File: config.mk
export PLATFORM = ihp-sg13g2
export DESIGN_NAME = sap_control_sequencer
export DESIGN_NICKNAME = d
export VERILOG_FILES = /design/src/rtl/sap_control_sequencer.sv
export SDC_FILE = /design/constraint.sdc
export NUM_CORES = 1
export LEC_CHECK = 0
export BUFFER_PORTS_ARGS = -buffer_cell sg13g2_buf_4
export CAP_MARGIN = 10
export CORE_AREA = 20 20 83 86
export DETAILED_ROUTE_END_ITERATION = 10
export DIE_AREA = 0 0 103 106
export HOLD_SLACK_MARGIN = 0.15
export MAX_ROUTING_LAYER = Metal4
export PLACE_DENSITY = 0.45
export SETUP_SLACK_MARGIN = 0.05
export SLEW_MARGIN = 20
export SYNTH_ARGS = -nofsm -noshare
export SYNTH_HDL_FRONTEND = slang
export SYNTH_SLANG_ARGS = --single-unit
export TNS_END_PERCENT = 10
File: constraint.sdc
create_clock -name clk -period 0.85 [get_ports clk]
set_input_delay 0.085 -clock clk [delete_from_list [all_inputs] [get_ports clk]]
set_output_delay 0.085 -clock clk [all_outputs]
set_load 0.03 [all_outputs]
File: src/rtl/sap_control_sequencer.sv
// sap_control_sequencer: micro-step counter and control-word decode for the 8-bit SAP CPU.
// Registered state is the micro-step (T0..T4) and a sticky halted flag; every strobe is
// a combinational decode of step, opcode, halted and (optionally) the ALU flags.
// Optional feature macro: COND_JUMP_EN adds JC (0x7, gated by flag_c) and JZ (0x8, gated
// by flag_z). Without it those opcodes decode as NOP and the flag inputs are ignored.
module sap_control_sequencer #(
    parameter int OPCODE_W = 4,
    parameter int STEP_W   = 3
) (
    input  logic                clk,
    input  logic                rst,
    input  logic [OPCODE_W-1:0] opcode,
    input  logic                flag_c,
    input  logic                flag_z,
    output logic                pc_out,
    output logic                pc_inc,
    output logic                pc_load,
    output logic                mar_load,
    output logic                mem_out,
    output logic                ir_load,
    output logic                ir_out,
    output logic                a_load,
    output logic                a_out,
    output logic                b_load,
    output logic                alu_out,
    output logic                alu_sub,
    output logic                out_load,
    output logic [STEP_W-1:0]   step,
    output logic                halted
);

    typedef enum logic [2:0] {
        T0 = 3'd0,
        T1 = 3'd1,
        T2 = 3'd2,
        T3 = 3'd3,
        T4 = 3'd4
    } step_t;

    localparam logic [3:0] OP_LDA = 4'h1;
    localparam logic [3:0] OP_ADD = 4'h2;
    localparam logic [3:0] OP_SUB = 4'h3;
    localparam logic [3:0] OP_LDI = 4'h5;
    localparam logic [3:0] OP_JMP = 4'h6;
    localparam logic [3:0] OP_JC  = 4'h7;
    localparam logic [3:0] OP_JZ  = 4'h8;
    localparam logic [3:0] OP_OUT = 4'hE;
    localparam logic [3:0] OP_HLT = 4'hF;

    step_t state_q;
    step_t state_d;
    logic  halted_q;
    logic  halted_d;

`ifdef COND_JUMP_EN
    logic  jump_taken;
    assign jump_taken = ((opcode == OP_JC) && flag_c) || ((opcode == OP_JZ) && flag_z);
`else
    logic  unused_flags;
    assign unused_flags = flag_c ^ flag_z;
`endif

    assign step   = STEP_W'(state_q);
    assign halted = halted_q;

    // State register: micro-step and sticky halt, both cleared asynchronously by rst.
    always_ff @(posedge clk or posedge rst) begin
        if (rst) begin
            state_q  <= T0;
            halted_q <= 1'b0;
        end else begin
            state_q  <= state_d;
            halted_q <= halted_d;
        end
    end

    // Next-step selection and control-word decode; strobes forced low in reset and halt.
    always_comb begin
        state_d  = state_q;
        halted_d = halted_q;
        pc_out   = 1'b0;
        pc_inc   = 1'b0;
        pc_load  = 1'b0;
        mar_load = 1'b0;
        mem_out  = 1'b0;
        ir_load  = 1'b0;
        ir_out   = 1'b0;
        a_load   = 1'b0;
        a_out    = 1'b0;
        b_load   = 1'b0;
        alu_out  = 1'b0;
        alu_sub  = 1'b0;
        out_load = 1'b0;

        if (!halted_q) begin
            unique case (state_q)
                T0: begin
                    pc_out   = 1'b1;
                    mar_load = 1'b1;
                    state_d  = T1;
                end
                T1: begin
                    mem_out = 1'b1;
                    ir_load = 1'b1;
                    pc_inc  = 1'b1;
                    state_d = T2;
                end
                T2: begin
                    // Most instructions finish here; multi-step ones override.
                    state_d = T0;
                    case (opcode)
                        OP_LDA, OP_ADD, OP_SUB: begin
                            ir_out   = 1'b1;
                            mar_load = 1'b1;
                            state_d  = T3;
                        end
                        OP_LDI: begin
                            ir_out = 1'b1;
                            a_load = 1'b1;
                        end
                        OP_JMP: begin
                            ir_out  = 1'b1;
                            pc_load = 1'b1;
                        end
                        OP_OUT: begin
                            a_out    = 1'b1;
                            out_load = 1'b1;
                        end
                        OP_HLT: begin
                            // Freeze at T2 rather than wrapping, so step reads 2 while halted.
                            state_d  = T2;
                            halted_d = 1'b1;
                        end
`ifdef COND_JUMP_EN
                        OP_JC, OP_JZ: begin
                            ir_out  = jump_taken;
                            pc_load = jump_taken;
                        end
`endif
                        default: ;
                    endcase
                end
                T3: begin
                    state_d = T0;
                    if (opcode == OP_LDA) begin
                        mem_out = 1'b1;
                        a_load  = 1'b1;
                    end else if ((opcode == OP_ADD) || (opcode == OP_SUB)) begin
                        mem_out = 1'b1;
                        b_load  = 1'b1;
                        state_d = T4;
                    end
                end
                T4: begin
                    state_d = T0;
                    if ((opcode == OP_ADD) || (opcode == OP_SUB)) begin
                        alu_out = 1'b1;
                        a_load  = 1'b1;
                        alu_sub = (opcode == OP_SUB);
                    end
                end
                default: state_d = T0;
            endcase
        end

        if (rst) begin
            pc_out   = 1'b0;
            pc_inc   = 1'b0;
            pc_load  = 1'b0;
            mar_load = 1'b0;
            mem_out  = 1'b0;
            ir_load  = 1'b0;
            ir_out   = 1'b0;
            a_load   = 1'b0;
            a_out    = 1'b0;
            b_load   = 1'b0;
            alu_out  = 1'b0;
            alu_sub  = 1'b0;
            out_load = 1'b0;
        end
    end

endmodule

==> out/qor.yml, run 1 <==
outcome: "finished with violations"
violations: "setup timing"
cp.arrival_ns: 0.88
ctsRootBufferMaster: "buf_2"
max-slew-margin-rel: 0.918
fp.dieW_um: 103
ys_seq_area_frac: 0.301
synth_top_area_cell: "dfrbpq_1"
cp-start-kind: "flop"
syn_area_sq_um: 651
yosys_warnings: 1
layout-drive-gt1-share: 0.558
hold_viol_final: 0
holdCritPathClass: "in -> reg"
place.gp.congestion: 0.657
antenna_found_initial: 0
io_pins: 25
layout.area.seq_sq_um: 203
vdd_drop_max_mv: 1.92
fillers: 272
final_nets: 104
p_per_area_mw_per_mm2: 321
maxCapViolations: 0
htree_levels: 1
taps: 0
drt-initial-drc-count: 37
fp.dieH_um: 106
worst_path_max_delay_cell: "dfrbpq_2"
synth_area_per_cell_sq_um: 12.1
grt_pass1_wl_um: 3460
syn_to_final_growth_pct: 95.8
r2r_slack_ns: 0.06
rows: 16
tns_ns: -0.881
cts_tree: "done"
worst_slack_ns: -0.111
r2r-end: "step[2]"
clock_latency_ns: 0.14
dpl.hpwl_um: 1760
crit_required_ns: 0.76
start_util: 0.173
cpPeakStageDelay_ns: 0.21
syn-num-nets: 62
grt_start_max_net_pins: 8
critical_path.startpoint: "step[1]"
dieArea_sq_mm: 0.0109
min_path_cells: 4
rr_startpoint: "step[0]"
place_inst: 87
drv_fanout: 0
fin_worst_skew_ns: 0.00145
tightestPinTransition_ns: 0.207
synth.top_cell.area_share: 0.301
drc_errors: 0
cts_buffers: 3
max_freq_ghz: 1.04
clockBufferDepth: 2
crit_fanout: 4
antenna_left: 0
antenna_cells: 0
ys_seq_elements: 4
drv_slew: 0
rsz0062_at_grt: "true"
worstHoldEndpoint: "step[2]"
drt_wl_total_um: 2220
cp_cell_sequence: "nor2b_2, nand2b_1, o21ai_1, buf_4"
criticalPathCategory: "reg -> out"
min_from: "opcode[3]"
period_needed_ns: 0.961
synth.area.top_cells: "dfrbpq_1 (30%), o21ai_1 (8.4%), nor3_1 (7.0%)"
first_global_vias: 556
multi_input_area_sq_um: 468
dr.pass1.iters: 4
synthCells: 54
numPortBuffers: 22
wire_per_inst_um: 23.3
reg2reg_depth: 5
ys_types: 23
overflow: 0
leakage_nw: 163
endpoint_kind: "output port"
post-synth-top-count-cell: "inv_1"
synthTopCellsByCount: "inv_1 (7), o21ai_1 (6), nor3_1 (5)"
synthFlopType: "dfrbpq_1"
core_sq_mm: 0.00377
clk_pin_slew_ns: 0.03
grtUsageTotal: 0.0420
fin_cells: 95
clock-sinks: 4
viasPerCell: 5.27
vias: 501
setup_viol: 13
min_period_over_period: 1.13
[state kept, by name, indices dropped and copies added (netlist names)]
register	flops
halted	1
step	3
[worst max-delay path by stage]
stage	to	slack, ns	depth (start not counted)
floorplan	out_load	-0.11	4
global placement	ir_out	0.01	4
finish	a_load	-0.11	4
CTS	a_load	-0.12	4
global route	a_out	-0.19	5
detailed placement	a_load	0.003	5
[routing by layer]
metal   track usage  routed length (um)  vias to the layer above
Metal5            -                   0                        -
Metal4            0                   2                        0
Metal3       0.0560                1210                        2
Metal2       0.0644                1000                      232
Metal1            -                   -                      267
[layout by cell type, fill, tap and decap left out, drive strengths merged, types with 2 or more instances in the layout]
cell and n:
buf 42, inv 7, o21ai 6, nor3 6, nor2 5, dfrbpq 4, nand2 4, nand2b 3
nand4 3, nor2b 3, a22oi 2
[worst max-delay path: cells and delay by family, from the launching register on]
kind            cells  cell delay [ns]
compound gates      1             0.13
buf+inv             1             0.14
flops               1             0.21
simple gates        2             0.26
[stage by stage]
| stage | area, sq um | utilization | power [mW] | setup slack (ns) | hold WS (ns) |
|---|---|---|---|---|---|
| floorplan | 691 | - | 0.244 | -0.114 | 0.186 |
| global placement | 1100 | 0.290 | 0.270 | 0.0113 | 0.291 |
| detailed placement | 1100 | 0.290 | 0.269 | 0.00282 | 0.286 |
| CTS | 1240 | 0.329 | 0.409 | -0.123 | 0.190 |
| global route | 1280 | 0.338 | 0.425 | -0.186 | 0.190 |
| finish | 1280 | 0.338 | 0.409 | -0.111 | 0.189 |
[layout make-up]
cell class / count / area share
clock buffer: 4 / 0.0270
inverter: 7 / 0.0313
multi-input combinational: 41 / 0.367
sequential: 4 / 0.159
timing repair buffer: 39 / 0.415
[timing repair]
action	CTS	global route
setup buffers	3	0
hold buffers	1	0
endpoints found under the hold margin	1	0
endpoints found under the setup margin	13	17
pin swaps	6	1
resized for setup	14	6
[power breakdown]
part           total (mW)  internal, mW  switching [mW]
Clock               0.138        0.0822          0.0557
Sequential          0.229         0.229               0
Combinational      0.0427        0.0201          0.0226
Total               0.409         0.331          0.0782
[kinds of logic after synthesis]
logic type | after synthesis | synth area share
flops | 4 | 0.301
xor+xnor | 1 | 0.0223
simple gates | 31 | 0.465
compound gates | 9 | 0.131
buf+inv | 9 | 0.0808
Power figures use the tool's default switching activity.
==> run 2, diff against run 1 <==
--- a/config.mk
+++ b/config.mk
@@ -12,7 +12,7 @@
 export DIE_AREA = 0 0 103 106
 export HOLD_SLACK_MARGIN = 0.15
 export MAX_ROUTING_LAYER = Metal4
-export PLACE_DENSITY = 0.45
+export PLACE_DENSITY = 0.38
 export SETUP_SLACK_MARGIN = 0.05
 export SLEW_MARGIN = 20
 export SYNTH_ARGS = -nofsm -noshare
==> run 2 against run 1 <==
Compared with the run above:
- the run still ends with setup timing unresolved
- combinational power shrank 5.6%
- clock skew increased by 0.0029 ns
- clock power shrank 7%
- sequential share of layout area grew 0.89 points
- worst hold slack got worse by 0.033 ns
==> out/qor.yml, run 2 (synthesis gave the netlist of run 1 again) <==
outcome: "finished with violations"
violations: "setup timing"
grt_pass1_wl_um: 3410  # -1.5%
ctsRootBufferMaster: "buf_2"
layout-drive-gt1-share: 0.505  # -0.0525
p_per_area_mw_per_mm2: 331  # +3.2%
final_core_util: 0.317  # -0.0207
reg2reg_depth: 3  # -2
taps: 0  # unchanged
path_buf_inv: 3  # +2
min_path_cells: 3  # -1
syn_to_final_growth_pct: 83.8
max_freq_ghz: 1.04  # -0.21%
drv_fanout: 0  # unchanged
wl_metal2_um: 1030  # +2.7%
rsz0062_at_grt: "true"
top_layer_used: "Metal4"
dp_slack_ns: -0.00440  # -0.00722 ns
cts_tree: "done"
leakage_nw: 166  # +1.8%
vdd_drop_max_mv: 1.18  # -38%
clk_pin_slew_ns: 0.03  # about the same
whs_ns: 0.156  # -0.0334 ns
crit_cells: 5  # +1
fillers: 274  # +0.74%
fp.dieW_um: 103  # unchanged
start_util: 0.173  # unchanged
first_global_vias: 552  # -0.72%
final_cell_mix: "buf_4 (21), buf_1 (13), inv_1 (7)"
clockBufferDepth: 2  # unchanged
tns_ns: -0.905  # -0.0248 ns
drt_wl_total_um: 2070  # -6.7%
dr_wl_metal4_um: 27  # +1300%
antenna_cells: 0  # unchanged
worst_path_max_delay_cell: "dfrbpq_2"
clock-sinks: 4  # unchanged
r2r_slack_ns: 0.07  # about the same
maxCapViolations: 0  # unchanged
place.gp.congestion: 0.625  # -4.9%
final_nets: 102  # -1.9%
period_needed_ns: 0.963  # +0.00201 ns
clock_latency_ns: 0.14  # about the same
drv_slew: 0  # unchanged
grt_start_max_net_pins: 8  # unchanged
endpoint_kind: "output port"
grtUsageTotal: 0.0409  # -0.00108
cp_cell_sequence: "buf_1, nand2b_1, buf_4, nor4_2, buf_4"
holdCritPathClass: "in -> reg"
worst_slack_ns: -0.113  # -0.00201 ns
crit_path_frequent_cell: "buf_4"
drt-initial-drc-count: 25  # -32%
tightestPinTransition_ns: 0.123  # -0.0835 ns
dieArea_sq_mm: 0.0109  # unchanged
antenna_left: 0  # unchanged
cpPeakStageDelay_ns: 0.21  # about the same
crit_required_ns: 0.76  # about the same
fin_cells: 93  # -2.1%
rows: 16  # unchanged
htree_levels: 1  # unchanged
overflow: 0  # unchanged
final_common_cell: "buf_4"
cts_buffers: 3  # unchanged
criticalPathCategory: "reg -> out"
numPortBuffers: 22  # unchanged
min_period_over_period: 1.13  # +0.00237
hold_viol_final: 0  # unchanged
holdBufCountCts: 0  # -1
core_sq_mm: 0.00377  # unchanged
place_inst: 88  # +1.1%
viasPerCell: 5.04  # -4.4%
wire_per_inst_um: 22.3  # -4.7%
io_pins: 25  # unchanged
vias: 469  # -6.4%
crit_fanout: 6  # +2
critical_path.top_delay_family: "buffers and inverters"
largest_reg_flops: 3  # unchanged
cp.arrival_ns: 0.88  # about the same
max-slew-margin-rel: 0.951  # +0.0333
wl_metal3_um: 1010  # -16%
setup_viol: 12  # -1
cp-start-kind: "flop"
fp.dieH_um: 106  # unchanged
antenna_found_initial: 0  # unchanged
dpl.hpwl_um: 1790  # +1.4%
dr.pass1.iters: 4  # unchanged
fin_worst_skew_ns: 0.00433  # +0.00288 ns
drc_errors: 0  # unchanged
run 2: through the flow:
step                total power [mW]  area (sq um)
global route                   0.413          1200
CTS                            0.399          1160
floorplan                      0.244           691
detailed placement             0.269          1100
global placement               0.270          1100
finish                         0.396          1200
run 2: routing by layer:
| layer | track usage | up-vias |
|---|---|---|
| Metal5 | - | - |
| Metal4 | 0 | 0 |
| Metal3 | 0.0510 | 2 |
| Metal2 | 0.0676 | 202 |
| Metal1 | - | 265 |
run 2: repair_timing:
item                                    CTS  global route
gates resized for setup                   3             6
pin swaps                                 5             4
setup buffers                             1             0
endpoints found under the setup margin   14            15
run 2: layout make-up:
cell class,instances,area (sq um),area share
multi-input cells,41,466,0.389
inverters,7,38.1,0.0318
repair buffers,37,457,0.382
flip-flops and latches,4,201,0.168
clock buffers,4,34.5,0.0288
run 2: power by group:
group	total, mW	switching (mW)	internal (mW)
registers	0.228	0	0.228
clock network	0.128	0.0456	0.0819
logic	0.0403	0.0216	0.0187
total	0.396	0.0672	0.329
run 2: worst reg2reg max path: cells and delay by family (launching register included):
| family | cells | stage delay, ns |
|---|---|---|
| buf+inv | 1 | 0.11 |
| flops | 1 | 0.21 |
| simple gates | 1 | 0.19 |
| compound gates | 1 | 0.12 |
run 2: path summary, 6_finish.rpt:
path                            to  startpoint
max                        pc_load     step[0]
max in group asynchronous  step[0]         rst
min                         halted   opcode[0]
min reg2reg                step[1]     step[1]
max reg2reg                step[0]     step[0]
min in group asynchronous   halted         rst
==> run 3, diff against run 2 <==
--- a/config.mk
+++ b/config.mk
@@ -7,11 +7,10 @@
 export LEC_CHECK = 0
 export BUFFER_PORTS_ARGS = -buffer_cell sg13g2_buf_4
 export CAP_MARGIN = 10
-export CORE_AREA = 20 20 83 86
+export CORE_AREA = 18 18 81 84
 export DETAILED_ROUTE_END_ITERATION = 10
-export DIE_AREA = 0 0 103 106
+export DIE_AREA = 0 0 99 102
 export HOLD_SLACK_MARGIN = 0.15
-export MAX_ROUTING_LAYER = Metal4
 export PLACE_DENSITY = 0.38
 export SETUP_SLACK_MARGIN = 0.05
 export SLEW_MARGIN = 20
==> run 3 against run 2 <==
Compared with the run above:
- the run still ends with setup timing unresolved
- power rose by 1.7%
- clock power rose by 5%
- sequential power barely moved
- core utilization fell by 2.0 points
- final cell count did not move
- sequential share of layout area rose by 0.23 points
- critical endpoint is now ir_out
- largest power group unchanged
- highest routed layer unchanged
==> out/qor.yml, run 3 (synthesis gave the netlist of run 1 again) <==
outcome: "finished with violations"
violations: "setup timing"
taps: 0  # unchanged
setup_viol: 12  # unchanged
worst_path_max_delay_cell: "dfrbpq_2"
drv_slew: 0  # unchanged
max-slew-margin-rel: 0.945  # -0.00589
drt_wl_total_um: 2100  # +1.6%
syn_to_final_growth_pct: 83.0
criticalPathCategory: "reg -> out"
clock-sinks: 4  # unchanged
grt_start_max_net_pins: 8  # unchanged
final_common_cell: "buf_4"
period_needed_ns: 0.964  # +0.00110 ns
min_from: "opcode[1]"
clockBufferDepth: 2  # unchanged
clock_latency_ns: 0.14  # about the same
first_global_vias: 554  # +0.36%
antenna_left: 0  # unchanged
dieArea_sq_mm: 0.0101  # -7.5%
grt_pass1_wl_um: 3400  # -0.41%
wl_metal2_um: 1050  # +1.5%
cp.arrival_ns: 0.88  # about the same
final_cell_mix: "buf_4 (20), buf_1 (11), buf_2 (7)"
grtUsageTotal: 0.0308  # -0.0101
maxCapViolations: 0  # unchanged
holdBufCountCts: 0  # unchanged
fp.dieH_um: 102  # -3.8%
fin_cells: 93  # unchanged
dpl.hpwl_um: 1760  # -1.7%
crit_required_ns: 0.76  # about the same
dr_wl_metal4_um: 16  # -41%
total_power_mw: 0.403  # +1.7%
cpPeakStageDelay_ns: 0.20  # about the same
ctsRootBufferMaster: "buf_2"
final_nets: 102  # unchanged
cp-start-kind: "flop"
final_core_util: 0.297  # -0.0200
fin_worst_skew_ns: 0.00382  # -0.000504 ns
cts_buffers: 3  # unchanged
largest_reg_flops: 3  # unchanged
rr_startpoint: "step[0]"
p_per_area_mw_per_mm2: 338  # +2.2%
antenna_cells: 0  # unchanged
start_util: 0.162  # -0.0102
critical_path.startpoint: "step[1]"
cp_cell_sequence: "nor2b_2, nand2b_1, nor3_1, buf_4"
layout-drive-gt1-share: 0.505  # unchanged
dr.pass1.iters: 4  # unchanged
vias: 475  # +1.3%
rsz0062_at_grt: "true"
vdd_drop_max_mv: 1.01  # -14%
tightestPinTransition_ns: 0.138  # +0.0148 ns
wire_per_inst_um: 22.6  # +1.6%
antenna_found_initial: 0  # unchanged
worst_slack_ns: -0.114  # -0.00110 ns
drc_errors: 0  # unchanged
drv_fanout: 0  # unchanged
numPortBuffers: 22  # unchanged
holdCritPathClass: "in -> reg"
core_sq_mm: 0.00401  # +6.2%
overflow: 0  # unchanged
max_freq_ghz: 1.04  # -0.11%
endpoint_kind: "output port"
path_buf_inv: 1  # -2
place_inst: 88  # unchanged
drt-initial-drc-count: 18  # -28%
rows: 17  # +1
hold_viol_final: 0  # unchanged
htree_levels: 1  # unchanged
io_pins: 25  # unchanged
critical_path.top_delay_family: "simple AND/OR/NAND/NOR gates"
crit_fanout: 4  # -2
place.gp.congestion: 0.477  # -24%
leakage_nw: 183  # +10%
tns_ns: -0.984  # -0.0783 ns
whs_ns: 0.145  # -0.0102 ns
wl_metal3_um: 1040  # +3.0%
fp.dieW_um: 99  # -3.9%
clk_pin_slew_ns: 0.03  # about the same
viasPerCell: 5.11  # +1.3%
cts_tree: "done"
min_period_over_period: 1.13  # +0.00129
[run 3: final cells by class]
cell class | count | area (sq um)
Timing Repair Buffer | 37 | 470
Inverter | 7 | 39.9
Fill cell | 283 | 2820
Sequential cell | 4 | 203
Multi-Input combinational cell | 41 | 445
Clock buffer | 4 | 34.5
[run 3: worst paths after layout]
path,end,slack (ns),cells after the start
worst min-delay path,step[2],0.15,3
min in group asynchronous,step[2],0.22,2
worst max-delay path,ir_out,-0.11,4
worst max register to register,step[2],0.07,5
max in group asynchronous,halted,0.60,2
worst min register to register,step[1],0.35,2
[run 3: report_power, final]
part	internal (mW)	total [mW]	switching (mW)
clock	0.0821	0.135	0.0528
combinational	0.0183	0.0394	0.0211
sequential	0.229	0.229	0
total	0.329	0.403	0.0739
[run 3: worst min-delay path, stage by stage]
cell and delay (ns):
buf_4 0.07, nand4_1 0.05, o21ai_1 0.04
[run 3: layer usage]
metal | track usage | up-vias | part of all wire
Metal1 | - | 264 | -
Metal2 | 0.0701 | 207 | 0.50
Metal3 | 0.0543 | 4 | 0.49
Metal4 | 0 | 0 | 0.0076
Metal5 | 0 | - | 0
[run 3: what timing repair did]
action,in CTS,in global routing
gates resized for setup,7,1
pin swaps,3,4
setup buffers,0,1
setup endpoints to repair,14,16
[run 3: per-stage QoR]
| step | area [sq um] | setup WS, ns |
|---|---|---|
| global route | 1190 | -0.189 |
| finish | 1190 | -0.114 |
| global placement | 1120 | -0.00283 |
| detailed placement | 1120 | 0.0153 |
| floorplan | 691 | -0.114 |
| CTS | 1180 | -0.138 |
